--- src/rtl/fetch_pkg.sv ---
// Shared types and constants for the instruction fetch stage.
// The HALT state only exists when FETCH_MISALIGN_TRAP_EN is defined.
package fetch_pkg;

  typedef enum logic [1:0] {
    REQ   = 2'd0,
    WAIT  = 2'd1,
    DRAIN = 2'd2
`ifdef FETCH_MISALIGN_TRAP_EN
    ,
    HALT  = 2'd3
`endif
  } fetch_state_t;

  // addi x0, x0, 0 -- presented whenever the output slot is empty
  localparam logic [31:0] NOP_INSTR = 32'h0000_0013;
  localparam logic [31:0] PC_INCR   = 32'd4;

endpackage

--- src/rtl/fetch_unit_if.sv ---
// Instruction-memory request/response bus between the fetch stage and imem.
// Requests are always accepted in the cycle they are raised; each request is
// answered by exactly one imem_rvalid pulse some cycles later.
interface fetch_unit_if #(
  parameter int unsigned WIDTH = 32
);

  logic             imem_req;
  logic [WIDTH-1:0] imem_addr;
  logic             imem_rvalid;
  logic [WIDTH-1:0] imem_rdata;

  modport master (
    output imem_req,
    output imem_addr,
    input  imem_rvalid,
    input  imem_rdata
  );

  modport slave (
    input  imem_req,
    input  imem_addr,
    output imem_rvalid,
    output imem_rdata
  );

endinterface

--- src/rtl/fetch_unit.sv ---
// Fetch stage: owns the PC, keeps a single instruction-memory request in
// flight and presents PCF/instrF/PCPlus4F to the FEC/DEC register.
// A redirect from execute has top priority and flushes both the output slot
// and any response still in flight (via the DRAIN state).
// Optional build macro FETCH_MISALIGN_TRAP_EN: a redirect to a target that is
// not word aligned raises misalignF and parks the unit in HALT until reset.
// Without the macro the low two target bits are simply cleared.
module fetch_unit #(
  parameter int unsigned      WIDTH     = 32,
  parameter logic [WIDTH-1:0] RESET_PC  = 32'h0000_0000,
  parameter logic [WIDTH-1:0] NOP_INSTR = fetch_pkg::NOP_INSTR
) (
  input  logic                clk,
  input  logic                rst,
  input  logic                stallF,
  input  logic                PCSrcE,
  input  logic [WIDTH-1:0]    PCTargetE,
  fetch_unit_if.master        imem,
  output logic                validF,
  output logic [WIDTH-1:0]    PCF,
  output logic [WIDTH-1:0]    instrF,
  output logic [WIDTH-1:0]    PCPlus4F
`ifdef FETCH_MISALIGN_TRAP_EN
  ,
  output logic                misalignF
`endif
);

  import fetch_pkg::*;

  localparam logic [WIDTH-1:0] INCR       = WIDTH'(PC_INCR);
  localparam logic [WIDTH-1:0] ALIGN_MASK = {{(WIDTH-2){1'b1}}, 2'b00};

  fetch_state_t     state_r;
  logic [WIDTH-1:0] pc_r;
  logic [WIDTH-1:0] pc_inc_s;
  logic [WIDTH-1:0] target_s;
  logic             free_s;
  logic             consume_s;
  logic             issue_s;
`ifdef FETCH_MISALIGN_TRAP_EN
  logic             trap_s;
`endif

  // Slot occupancy, request decision and next-PC candidates
  always_comb begin
    // The slot can take a new instruction when it is empty or being consumed,
    // so a request is never raised without room for its response.
    free_s    = !validF || !stallF;
    consume_s = validF && !stallF;
    issue_s   = (state_r == REQ) && free_s && !PCSrcE && !rst;
    pc_inc_s  = pc_r + INCR;
    target_s  = PCTargetE & ALIGN_MASK;
`ifdef FETCH_MISALIGN_TRAP_EN
    trap_s    = (state_r == HALT) || (PCSrcE && (PCTargetE[1:0] != 2'b00));
`endif
  end

  assign imem.imem_req  = issue_s;
  assign imem.imem_addr = pc_r;

  // PC, fetch state machine and the registered output slot
  always_ff @(posedge clk or posedge rst) begin
    if (rst) begin
      state_r  <= REQ;
      pc_r     <= RESET_PC;
      validF   <= 1'b0;
      PCF      <= '0;
      PCPlus4F <= '0;
      instrF   <= NOP_INSTR;
`ifdef FETCH_MISALIGN_TRAP_EN
      misalignF <= 1'b0;
`endif
    end else begin
`ifdef FETCH_MISALIGN_TRAP_EN
      if (trap_s) begin
        state_r   <= HALT;
        misalignF <= 1'b1;
        validF    <= 1'b0;
        instrF    <= NOP_INSTR;
      end else
`endif
      if (PCSrcE) begin
        // Redirect wins even over a stall: flush the slot and retarget.
        pc_r   <= target_s;
        validF <= 1'b0;
        instrF <= NOP_INSTR;
        case (state_r)
          // A response arriving this very cycle is dropped; otherwise the
          // outstanding one still has to be swallowed later.
          WAIT:    state_r <= imem.imem_rvalid ? REQ : DRAIN;
          default: state_r <= state_r;
        endcase
      end else if ((state_r == WAIT) && imem.imem_rvalid) begin
        validF   <= 1'b1;
        instrF   <= imem.imem_rdata;
        PCF      <= pc_r;
        PCPlus4F <= pc_inc_s;
        pc_r     <= pc_inc_s;
        state_r  <= REQ;
      end else begin
        if (consume_s) begin
          validF <= 1'b0;
          instrF <= NOP_INSTR;
        end
        case (state_r)
          REQ: begin
            if (issue_s) begin
              state_r <= WAIT;
            end
          end
          DRAIN: begin
            // Swallow the stale response, then fetch from the redirected PC.
            if (imem.imem_rvalid) begin
              state_r <= REQ;
            end
          end
          default: state_r <= state_r;
        endcase
      end
    end
  end

endmodule

--- src/flat_wrapper.sv ---
// flat-port wrapper written by rule: the top's interface ports become plain ports
module fetch_unit_flat import fetch_pkg::*;
#(
  parameter int unsigned      WIDTH     = 32,
  parameter logic [WIDTH-1:0] RESET_PC  = 32'h0000_0000,
  parameter logic [WIDTH-1:0] NOP_INSTR = fetch_pkg::NOP_INSTR
)
  (clk, rst, stallF, PCSrcE, PCTargetE, validF, PCF, instrF, PCPlus4F, imem_imem_req, imem_imem_addr, imem_imem_rvalid, imem_imem_rdata);
  fetch_unit_if #(.WIDTH(WIDTH)) imem_i ();
  input  logic clk;
  input  logic rst;
  input  logic stallF;
  input  logic PCSrcE;
  input  logic [WIDTH-1:0] PCTargetE;
  output logic validF;
  output logic [WIDTH-1:0] PCF;
  output logic [WIDTH-1:0] instrF;
  output logic [WIDTH-1:0] PCPlus4F;
  output wire logic [$bits(imem_i.imem_req)-1:0] imem_imem_req;
  output wire logic [$bits(imem_i.imem_addr)-1:0] imem_imem_addr;
  input wire logic [$bits(imem_i.imem_rvalid)-1:0] imem_imem_rvalid;
  input wire logic [$bits(imem_i.imem_rdata)-1:0] imem_imem_rdata;
  assign imem_imem_req = imem_i.imem_req;
  assign imem_imem_addr = imem_i.imem_addr;
  assign imem_i.imem_rvalid = imem_imem_rvalid;
  assign imem_i.imem_rdata = imem_imem_rdata;
  fetch_unit #(.WIDTH(WIDTH), .RESET_PC(RESET_PC), .NOP_INSTR(NOP_INSTR)) u_core (.clk(clk), .rst(rst), .stallF(stallF), .PCSrcE(PCSrcE), .PCTargetE(PCTargetE), .imem(imem_i), .validF(validF), .PCF(PCF), .instrF(instrF), .PCPlus4F(PCPlus4F));
endmodule
--- config.mk ---
export PLATFORM = ihp-sg13g2
export DESIGN_NAME = fetch_unit_flat
export DESIGN_NICKNAME = d
export VERILOG_FILES = /design/src/rtl/fetch_pkg.sv /design/src/rtl/fetch_unit_if.sv /design/src/rtl/fetch_unit.sv /design/src/flat_wrapper.sv
export SDC_FILE = /design/constraint.sdc
export NUM_CORES = 1
export LEC_CHECK = 0
export ABC_AREA = 1
export BUFFER_PORTS_ARGS = -buffer_cell sg13g2_buf_2
export CAP_MARGIN = 20
export CORE_MARGIN = 30
export CORE_UTILIZATION = 31
export DETAILED_ROUTE_END_ITERATION = 8
export PLACE_DENSITY = 0.56
export SETUP_SLACK_MARGIN = 0.4
export SYNTH_ARGS = -nofsm -noshare
export SYNTH_HDL_FRONTEND = slang
export SYNTH_SLANG_ARGS = --single-unit
--- constraint.sdc ---
create_clock -name clk -period 3.8 [get_ports clk]
set_input_delay 0.76 -clock clk [delete_from_list [all_inputs] [get_ports clk]]
set_output_delay 0.76 -clock clk [all_outputs]
set_load 0.02 [all_outputs]
# ---- Word-level counts from Yosys, hierarchy flattened
# Cells that the tools add are included.
dict set report totals {
  output_inout_bits 130
  elab_cells 44
  regBits 131
}
dict set report op_classes {
  n_addsub 1
  mux 15
  n_eq_ne 5
  bitwise_logic 1
  reduce_logical 16
}
# cell n
set op_table {}
lappend op_table {{$mux W32} 5}
lappend op_table {{$add A32 B3 Y32 const B} 1}
lappend op_table {{$mux W2} 6}
lappend op_table {{$logic_and A1 B1 Y1} 5}
lappend op_table {{$logic_not A1 Y1} 4}
lappend op_table {{$ne A4 B3 Y1 const B} 1}
lappend op_table {{$ne A4 B4 Y1 const B} 1}
lappend op_table {{$pmux W2 S2} 1}
lappend op_table {{$reduce_and A4 Y1} 1}
lappend op_table {{$reduce_bool A4 Y1} 1}
lappend op_table {{$mux W1} 3}
lappend op_table {{$reduce_bool A3 Y1} 1}
lappend op_table {{$eq A2 B1 Y1 const B} 1}
lappend op_table {{$eq A2 B2 Y1 const B} 1}
lappend op_table {{$logic_not A2 Y1} 1}
lappend op_table {{$ne A2 B1 Y1 const B} 1}
lappend op_table {{$reduce_and A2 Y1} 1}
lappend op_table {{$reduce_bool A2 Y1} 1}
lappend op_table {{$logic_or A1 B1 Y1} 1}
lappend op_table {{$not A1 Y1} 1}

# ---- Longest topological paths before layout
# Gate-level depths: netlist of run 1.
dict set report depth {
  ltp_word 9
  depth_mapped 15
  ltp_nobuf 15
}

# ---- Worst setup path after synthesis of run 1
# OpenSTA, ideal clock, no wires.
dict set report synth_timing {
  path_type {input to output}
  from {input port rst}
  to {output port imem_imem_req}
  stages 3
  setup_slack_ns -0.132
  required_time_ns 3.040
  t_arrival_ns 3.172
  path_cell_list {inv_1 nand4_1 inv_1}
}
dict set report synth_between {
  elab_chain_len 2
}
# element line
set synth_rtl {}
lappend synth_rtl {{start: declaration} flat_wrapper.sv:11} ;# input logic rst;
lappend synth_rtl {{$logic_not A1 Y1} fetch_unit.sv:51} ;# issue_s = (state_r == REQ) && free_s && !PCSrcE && !rst;
lappend synth_rtl {{$logic_and A1 B1 Y1} fetch_unit.sv:51}
lappend synth_rtl {{end: declaration} flat_wrapper.sv:19} ;# output wire logic [$bits(imem_i.imem_req)-1:0] imem_imem_req;
# Every way passes these cells.

# ---- Worst setup path in the final report of run 1
dict set report layout_timing {
  from {register u_core.pc_r[3] (netlist: u_core.imem.imem_addr[3])}
  to {register u_core.pc_r[31] (netlist: u_core.imem.imem_addr[31])}
}
dict set report layout_between {
  elab_chain_len 3
}
# element line
set layout_rtl {}
lappend layout_rtl {{start: declaration} fetch_unit.sv:35} ;# logic [WIDTH-1:0] pc_r;
lappend layout_rtl {{start signal: assignment} fetch_unit.sv:85} ;# pc_r <= target_s;
lappend layout_rtl {{start signal: assignment} fetch_unit.sv:99} ;# pc_r <= pc_inc_s;
lappend layout_rtl {{$add A32 B3 Y32} fetch_unit.sv:52} ;# pc_inc_s = pc_r + INCR;
lappend layout_rtl {{$mux W32} fetch_unit.sv:94} ;# end else if ((state_r == WAIT) && imem.imem_rvalid) begin
lappend layout_rtl {{$mux W32} fetch_unit.sv:83} ;# if (PCSrcE) begin
# Every way passes these cells. The select of a mux whose other input is x is not followed.
# A chain may end at the register's enable or synchronous reset.

==> results of run 1 <==
==> worst max-delay path, stage by stage, from the launching register on <==
cell and delay [ns]:
sg13g2_dfrbpq_1 0.23, sg13g2_nand2_2 0.12, sg13g2_nor3_2 0.12, sg13g2_nand4_1 0.25, sg13g2_nor3_2 0.16, sg13g2_nand4_1 0.28
sg13g2_nor3_2 0.20, sg13g2_nand4_1 0.26, sg13g2_nor3_2 0.17, sg13g2_nand4_1 0.31, sg13g2_nor2_2 0.19, sg13g2_nand3_1 0.10
sg13g2_nand2_1 0.06, sg13g2_nand2_2 0.06, sg13g2_nand2_2 0.05, sg13g2_nand2_2 0.04
==> path summary, 6_finish.rpt <==
| check | from | to | slack, ns | cells after the start |
|---|---|---|---|---|
| hold reg to reg | u_core.PCF[2]$_DFFE_PP0P_ | u_core.PCF[2]$_DFFE_PP0P_ | 0.29 | 2 |
| setup reg to reg | u_core.imem.imem_addr[3]$_DFFE_PP0P_ | u_core.imem.imem_addr[31]$_DFFE_PP0P_ | 1.07 | 15 |
| min in group asynchronous | rst | u_core.instrF[19]$_DFFE_PP0P_ | 0.86 | 3 |
| hold / removal | u_core.PCF[2]$_DFFE_PP0P_ | u_core.PCF[2]$_DFFE_PP0P_ | 0.29 | 2 |
| max in group asynchronous | rst | u_core.PCF[29]$_DFFE_PP0P_ | 1.91 | 7 |
| setup / recovery | u_core.imem.imem_addr[3]$_DFFE_PP0P_ | u_core.imem.imem_addr[31]$_DFFE_PP0P_ | 1.07 | 15 |
==> synth_stat cells (2+ instances only) <==
master	count
sg13g2_a21oi_1	33
sg13g2_a22oi_1	4
sg13g2_buf_1	26
sg13g2_buf_4	2
sg13g2_buf_8	3
sg13g2_dfrbpq_1	125
sg13g2_inv_1	98
sg13g2_mux2_1	10
sg13g2_nand2_1	109
sg13g2_nand2_2	8
sg13g2_nand2b_1	16
sg13g2_nand3_1	44
sg13g2_nand4_1	5
sg13g2_nor2_1	30
sg13g2_nor3_2	5
sg13g2_o21ai_1	66
==> power groups by stage <==
stage / Combinational [µW] / Clock, µW / Sequential (µW)
floorplan: 358 / 0 / 2720
global placement: 1070 / 0 / 2510
detailed placement: 1080 / 0 / 2510
CTS: 1080 / 1780 / 2510
global route: 1160 / 1850 / 2540
finish: 1050 / 1750 / 2500
==> flip-flops by register name, summed over array words and instances, names as in the netlist <==
register               count
u_core.PCPlus4F           30
u_core.state_r             2
u_core.instrF             32
u_core.imem.imem_addr     30
u_core.PCF                30
u_core.validF              1
==> per-stage QoR <==
step / util (%) / setup slack, ns / std cells / hold slack [ns] / area [µm²]
finish: 42.03 / 1.073 / 866 / 0.2878 / 13370
global route: 42.03 / 0.6995 / 866 / 0.3065 / 13370
CTS: 42.03 / 1.020 / 866 / 0.2914 / 13370
detailed placement: 37.25 / 1.036 / 814 / 0.2830 / 11850
global placement: 37.25 / 1.110 / 814 / 0.2798 / 11850
floorplan: - / 0.8816 / 600 / 0.2954 / 10020
==> final cells by class <==
type / instances / area share, %
flip-flops and latches: 125 / 45.81
tie cells: 6 / 0.3257
repair buffers: 246 / 15.93
multi-input cells: 338 / 22.50
inverters: 99 / 4.058
clock inverters: 3 / 0.1221
clock buffers: 49 / 11.25
==> logic make-up after synthesis <==
| kind of cell | count (synthesis) | synth area share (%) |
|---|---|---|
| buffers and inverters | 131 | 8.402 |
| xor gates and xnor gates | 1 | 0.1455 |
| and+or+nand+nor | 221 | 18.28 |
| DFF | 125 | 61.38 |
| muxes | 11 | 2.019 |
| AOI/OAI and AO/OA | 105 | 9.709 |
| other | 1 | 0.07274 |
==> metal layers <==
metal   global-route usage, %  up-vias
Metal1                      -     2525
Metal3                  11.06       18
Metal4                      0        0
Metal5                      0        -
Metal2                  13.23     2097
==> metrics list, run 1 <==
* Starting Density: a little under a third
- Number of top-level pins: 199
- Insertion delay of the later-clocked pin in the worst-skew pair: between 0.3 and 0.4 ns
- Slew margin rel.: a little over four fifths
- Run status: complete, but fails checks
- The top cell types in the final layout, fill and taps aside, are 190 x sg13g2_buf_2, 125 x sg13g2_dfrbpq_1, 109 x sg13g2_nand2_1, 100 x sg13g2_inv_1, 66 x sg13g2_o21ai_1.
- Multi-input logic area: 3008 µm²
- Clock-pin slew was measured on the worst setup and hold paths at 0.03 ns.
* Gate count after technology mapping: 595
- Antenna Violating Nets Remaining: 0
* Crit Path Category: reg -> reg
- The most used flip-flop cell after synthesis is sg13g2_dfrbpq_1.
- In this run switching power makes up about a quarter of total power.
- Total of fill cells in the finished design: between 1500 and 2000
* Ratio of routed vias to standard cells: around 5.4
- Along the worst path, the maximum fanout reaches 5.
* Switching power total: roughly 1300 µW
- Total wire length: 26020 µm
- For the pin with the worst max-slew slack, the measured transition is between 0.4 and 0.5 ns.
- Clk sink count: between 100 and 150
- Count of max-cap constraint violations: 0
* Layout Nets: 934
- Total routing usage reported by global routing: ~6.0%
- Worst IR drop on VDD: ~5.9 mV
* Critical path arrival: just under 3 ns
* Clock share of power: between 30 and 40%
- Final sum of negative setup slack: 0 ns
* Post-layout total power: 5300 µW
- Detailed routing placed a total of between 90 and 100 µm of wire on Metal4.
* First-pass GRT wire length: between 30000 and 40000 µm
- The flow inserted 0 tap cells.
* H-tree depth reported by CTS: 5
- The biggest area contributor in the post-synthesis netlist is sg13g2_dfrbpq_1.
- Clock tree synthesis inserted a total of 49 buffers.
- For this block, the via count after detailed routing is 4640.
- TritonCTS built the clock tree.
* Maximum clock rate: 0.3668 GHz
* Yosys reg bits: between 100 and 150
- After legalization and detailed placement, the total HPWL measured between 20000 and 25000 µm.
- CTS Buffer Depth: 3
- Data required time at the worst endpoint: approximately 4.1 ns
* Finish-stage setup viols: 0
* Root buf cell: sg13g2_buf_8
- Combinational logic is responsible for 19.7% of the overall power.
- GRT Residual Overflow: 0
- Register area: between 6000 and 7000 µm²
- The count of buffers added on input and output ports is between 150 and 200.
- In this run the power density over the cells is roughly 400 nW/µm².
- Period Utilization, post-route: between 70 and 80%
* Final Hold Violating Endpoints: 0
* Pins over their fanout limit: 1
- The synthesized netlist occupies a cell area of approximately 10000 µm².
- Violations in the final reports: max-fanout violations
- Largest clock skew in the final design: 0.01794 ns
- The path class of the tightest hold or removal check is reg -> reg.
- Die Footprint: about 57000 µm²
- Dividing the detail-routed wire length by the instance count gives around 30 µm.
* Synth warn: 1
- STA classifies the critical path startpoint as a register.
* Worst Setup End Kind: register
- Height of the die: roughly 240 µm
- Die width: about 240 µm
* Static leakage: about 1.2 µW
- Top cell type's share of synthesized area: between 60% and 70%
- Sequential cells account for between 40% and 50% of the total power.
- Leading cell types by total area after synthesis: sg13g2_dfrbpq_1 61%, sg13g2_nand2_1 7.9%, sg13g2_o21ai_1 6.0%, sg13g2_inv_1 5.3%, sg13g2_nand3_1 4.0%
- Wire segments on Metal3 add up to 13310 µm in the final route.
- Number of cell rows: 47
* Metal2 Routed Length: roughly 13000 µm
- Layout area overhead: 33.99%
- 0 antenna diodes ended up in the layout.
- The number of antenna violations at the first check in global routing was 0.
- The first detailed-routing pass ran for 4 iterations.
* Synthesized area per cell: 16.77 µm²
* GP Congestion: 0.5898
- The number of pins with negative max-slew slack in the final report is 0.
* Fraction of layout cells with a size suffix above 1: between 20 and 30%
* Post-CTS Setup Repair Bufs: 0
- Entering global routing, the biggest net connects 17 pins.
- In this run, distinct cell masters in the synthesized netlist total 27.
- Hold-fix buffers, CTS: 0
- Cell-internal power: 4001 µW
- Top routing layer used: Metal4
- The library cell used most frequently in the layout, excluding fill and tap cells, is sg13g2_buf_2.
- In the routed design, unresolved DRC markers number 0.
- After clock tree synthesis, the repair step resized 0 gates.
- Sequential area share after synthesis: between 60 and 70%
- Setup repair after global routing left no endpoint under its margin.
- The region available for standard cell placement spans ~32000 µm².
* Number of design-rule violations left by the first detailed-router iteration: roughly 140
* Via count of the first global-routing pass: slightly above 5000
- After layout, the minimum clock period comes to approximately 2.7 ns.
No activity file was read; power rests on OpenSTA's default activity.
==> run 2: changes to the inputs <==
--- a/config.mk
+++ b/config.mk
@@ -5,13 +5,13 @@
 export SDC_FILE = /design/constraint.sdc
 export NUM_CORES = 1
 export LEC_CHECK = 0
-export ABC_AREA = 1
+export ABC_AREA = 0
 export BUFFER_PORTS_ARGS = -buffer_cell sg13g2_buf_2
 export CAP_MARGIN = 20
 export CORE_MARGIN = 30
 export CORE_UTILIZATION = 31
 export DETAILED_ROUTE_END_ITERATION = 8
-export PLACE_DENSITY = 0.56
+export PLACE_DENSITY = 0.54
 export SETUP_SLACK_MARGIN = 0.4
 export SYNTH_ARGS = -nofsm -noshare
 export SYNTH_HDL_FRONTEND = slang
==> constraint.sdc (replaced) <==
create_clock -name clk -period 2.4 [get_ports clk]
set_input_delay 0.48 -clock clk [delete_from_list [all_inputs] [get_ports clk]]
set_output_delay 0.48 -clock clk [all_outputs]
set_load 0.02 [all_outputs]
==> run 2 against run 1 <==
  * The run still ends with max-fanout violations unresolved
  * Area after synthesis increased by 17%
  * Die area increased by 12%
  * Wire length increased by 27%
  * Clock skew decreased by 0.0095 ns
  * Clock power increased by 60%
  * Flip-flop and latch count unchanged
  * Global-route usage increased by 0.63 points
  * Cell count increased by 10%
  * Design area increased by 10%
  * Critical path type unchanged
  * Largest power group unchanged
  * Highest routed layer unchanged
==> metrics list, run 2 <==
- Post-CTS Setup Repair Bufs: 0 (unchanged)
* Final Hold Violating Endpoints: 0 (unchanged)
- The DRC marker count from the first detailed-route iteration came to 236 (+66%).
* Num tapcells: 0 (unchanged)
* Clock share of power: 34.2% (+1.1 points)
- Via count of the first global-routing pass: 6137 (+20%)
- Slew margin rel.: 82.03% (-1.8 points)
- Placed Cells: 902 (+11%)
- The worst setup path is captured at a register.
- Total power divided by cell area: 554.5 nW/µm² (+40%)
- The critical path goes through nand4_1, buf_1, nor3_2, nand4_1, nand3_1.
- The routed wire length per instance is 34.71 µm (+16%).
* Post-route insts no fill: 954 (+10%)
- Most frequent cells in the layout: 194 x sg13g2_buf_2, 125 x sg13g2_dfrbpq_1, 82 x sg13g2_buf_1, 71 x sg13g2_nand2_1, 71 x sg13g2_o21ai_1
- Ratio of routed vias to standard cells: 6.080 (+13%)
* Drc violations: 0 (unchanged)
- Final sum of negative setup slack: 0 ns (unchanged)
- Crit Path Category: reg -> reg
- The post-synthesis sequential element count is 125 (unchanged).
- Post-layout utilization of the core: 39.55% (-2.5 points)
- Die Footprint: 64400 µm² (+12%)
- # diodes: 0 (unchanged)
* Most used standard cell by instance count after synthesis: sg13g2_dfrbpq_1
* Synthesized area per cell: 16.70 µm² (-0.41%)
- The number of buffers inserted by hold repair at cts came to 0 (unchanged).
* Gate count after technology mapping: 697 (+17%)
- Number of cells upsized or downsized after cts: 0 (unchanged)
* Setup repair after global routing missed its margin: no
- Count of max-cap constraint violations: 0 (unchanged)
- The shortest clock period the worst path allows after layout was 1.671 ns (-1.056 ns).
- The count of endpoints failing setup in the final report was 0 (unchanged).
- Cell type of the slowest stage on the worst timing path: sg13g2_nand4_1
- The area share of the leading cell type in the synthesized netlist was 52.62% (-8.8 points).
- Layout Nets: 1022 (+9.4%)
* CTS Buffer Depth: 3 (unchanged)
- Port buffer count: 190 (unchanged)
- The worst supply voltage drop on vdd came to 18.29 mV (+210%).
* First-pass GRT wire length: 47740 µm (+25%)
- Maximum number of pins on one net before global-route repair: 17 (unchanged)
- Leading cell types by total area after synthesis: sg13g2_dfrbpq_1 53%, sg13g2_o21ai_1 5.5%, sg13g2_nand2_1 4.4%, sg13g2_a22oi_1 3.6%, sg13g2_nand3_1 3.5%
- The detailed-placement wirelength estimate is 26280 µm (+25%).
- Synthesized cell area: 11640 µm² (+17%)
* Post-synthesis cell type count: 32 (+19%)
- Most common library cell in the layout ignoring fill and taps: sg13g2_buf_2
* Post-synth top cells: 125 x sg13g2_dfrbpq_1, 71 x sg13g2_nand2_1, 71 x sg13g2_o21ai_1
* Starting Density: 31.21% (-0.16 points)
* Root buf cell: sg13g2_buf_8
- The die width came to 253.8 µm (+6.0%).
- The data arrival time of the critical path is 1.91 ns (-1.07 ns).
- Antenna Violating Nets Remaining: 0 (unchanged)
- The iteration count of the initial detailed-routing pass is 4 (unchanged).
* H-tree depth reported by CTS: 5 (unchanged)
- Count of vias placed by the detailed router: 5800 (+25%)
- The switching portion of total power came to 24.42% (-0.065 points).
* Setup crit start kind: register
* Cell-internal power: 6180 µW (+54%)
- The clock latency of the later-clocked register in the worst-skew pair came to 0.37 ns (about the same).
- Total routing usage reported by global routing: 6.664% (+0.63 points)
- Sequential area share after synthesis: 52.62% (-8.8 points)
- Run status: complete, but fails checks
* Switching power total: 1998 µW (+54%)
- The path class of the tightest hold or removal check is in -> reg.
- Number of top-level pins: 199 (unchanged)
- The final critical-path share of the clock period came to 69.62% (-2.1 points).
- The number of pins with negative max-slew slack in the final report was 0 (unchanged).
* Height of the die: 253.8 µm (+6.0%)
- GP Congestion: 0.5968 (+1.2%)
* Static leakage: 1.493 µW (+21%)
- The number of antenna violations at the first check in global routing came to 0 (unchanged).
- Largest clock skew in the final design: 0.008424 ns (-0.009514 ns)
* Synth warn: 1 (unchanged)
* GRT Residual Overflow: 0 (unchanged)
- The CTS sink count was 125 (unchanged).
- Biggest area consumer among synthesized cells: sg13g2_dfrbpq_1
- The number of buffers created by CTS is 49 (unchanged).
* Reg with most FFs: u_core.instrF
- Relative contribution of sequential cells to total power: 46.9% (-0.3 points)
- Counting stages on the worst path, the most repeated cell is sg13g2_nand4_1.
* Number of cell rows: 51 (+8.5%)
- The number of max-fanout violations in the final report is 1 (unchanged).
* Transition time at the pin with the least slew margin: 0.4507 ns (+0.04422 ns)
- The highest cell delay on the worst timing path came to 0.43 ns (+0.12 ns).
* Worst hold slack: 0.2619 ns (-0.02590 ns)
- The highest clock rate is 0.5985 GHz (+63%).
- The area inside the core boundary came to 37290 µm² (+17%).
* Portion of total power attributed to combinational logic: 18.9% (-0.8 points)
- Total wire length: 33110 µm (+27%)
* Largest fanout on the critical path: 8 (+3)
* Data required time at the worst endpoint: 2.64 ns (-1.41 ns)
- From synthesis to final layout, the design area changed by 26.72%.
- TritonCTS clock tree: done
* Most used DFF post-synth: sg13g2_dfrbpq_1
- The share of cells above drive strength 1 was 26.21% (-3.6 points).
* Number of flip-flops in the largest register: 32 (unchanged)
- The final reports fail on max-fanout violations.
* Clock transition at path regs: 0.02 ns (about the same)
## run 2: changes by cell type after synthesis, moves of 15 or more
| cell | previous run | this run |
|---|---|---|
| sg13g2_a21o_1 | 1 | 20 |
| sg13g2_a21oi_1 | 33 | 7 |
| sg13g2_a22oi_1 | 4 | 39 |
| sg13g2_buf_1 | 26 | 43 |
| sg13g2_buf_2 | 1 | 16 |
| sg13g2_inv_1 | 98 | 58 |
| sg13g2_nand2_1 | 109 | 71 |
| sg13g2_nand4_1 | 5 | 33 |
| sg13g2_nor3_1 | 1 | 32 |
| sg13g2_or4_1 | 0 | 17 |
| sg13g2_xnor2_1 | 1 | 21 |
## run 2: cell type report
type                            instances  area [µm²]
Tie cell                                6       43.55
Multi-Input combinational cell        436        4375
Timing Repair Buffer                  277        2370
Clock buffer                           49        1504
Inverter                               58       317.5
Sequential cell                       125        6124
Clock inverter                          3       16.33
Fill cell                            2383       22540
## run 2: cells by family after synthesis
group,after synthesis,synth area share [%]
xor gates and xnor gates,23,2.869
and+or+nand+nor,268,21.59
muxes,7,1.091
DFF,125,52.62
buffers and inverters,135,9.744
other,1,0.06236
AOI/OAI and AO/OA,138,12.02
## run 2: stage by stage
step / area [µm²] / setup slack [ns] / total power [µW]
after floorplan: 11680 / 0.6165 / 4703
after global placement: 13230 / 0.4986 / 5430
after detailed placement: 13230 / 0.4505 / 5442
after CTS: 14750 / 0.6543 / 8265
after global routing: 14750 / 0.5084 / 8540
final: 14750 / 0.7290 / 8179
## run 2: routing by layer
layer	track usage, %	vias to the layer above	routed length, µm
Metal1	-	3029	-
Metal4	0	0	530
Metal5	0	-	0
Metal3	12.58	84	17310
Metal2	14.16	2687	15270
## run 2: worst max-delay path: cells and delay by family, from the launching register on
family | cells | cell delay (ns)
flops | 1 | 0.29
buf+inv | 1 | 0.23
simple gates | 4 | 1.03
## run 2: final timing paths
check | cells after the start | slack (ns) | start | to
worst max register to register | 5 | 0.73 | u_core.imem.imem_addr[3]$_DFFE_PP0P_ | u_core.imem.imem_addr[14]$_DFFE_PP0P_
worst min register to register | 2 | 0.28 | u_core.PCPlus4F[7]$_DFFE_PP0P_ | u_core.PCPlus4F[7]$_DFFE_PP0P_
worst max-delay path | 5 | 0.73 | u_core.imem.imem_addr[3]$_DFFE_PP0P_ | u_core.imem.imem_addr[14]$_DFFE_PP0P_
min in group asynchronous | 2 | 0.40 | rst | u_core.state_r[1]$_DFFE_PP0P_
worst min-delay path | 2 | 0.26 | imem_imem_rdata[0] | u_core.instrF[0]$_DFFE_PP1P_
max in group asynchronous | 5 | 1.37 | rst | u_core.instrF[19]$_DFFE_PP0P_
## run 2: power groups by stage
stage / logic [µW] / clock network, µW / registers (µW)
2_1_floorplan: 582 / 0 / 4120
3_3_place_gp: 1580 / 0 / 3850
3_5_place_dp: 1580 / 0 / 3860
4_1_cts: 1590 / 2830 / 3850
5_1_grt: 1700 / 2950 / 3890
6_report: 1540 / 2800 / 3840
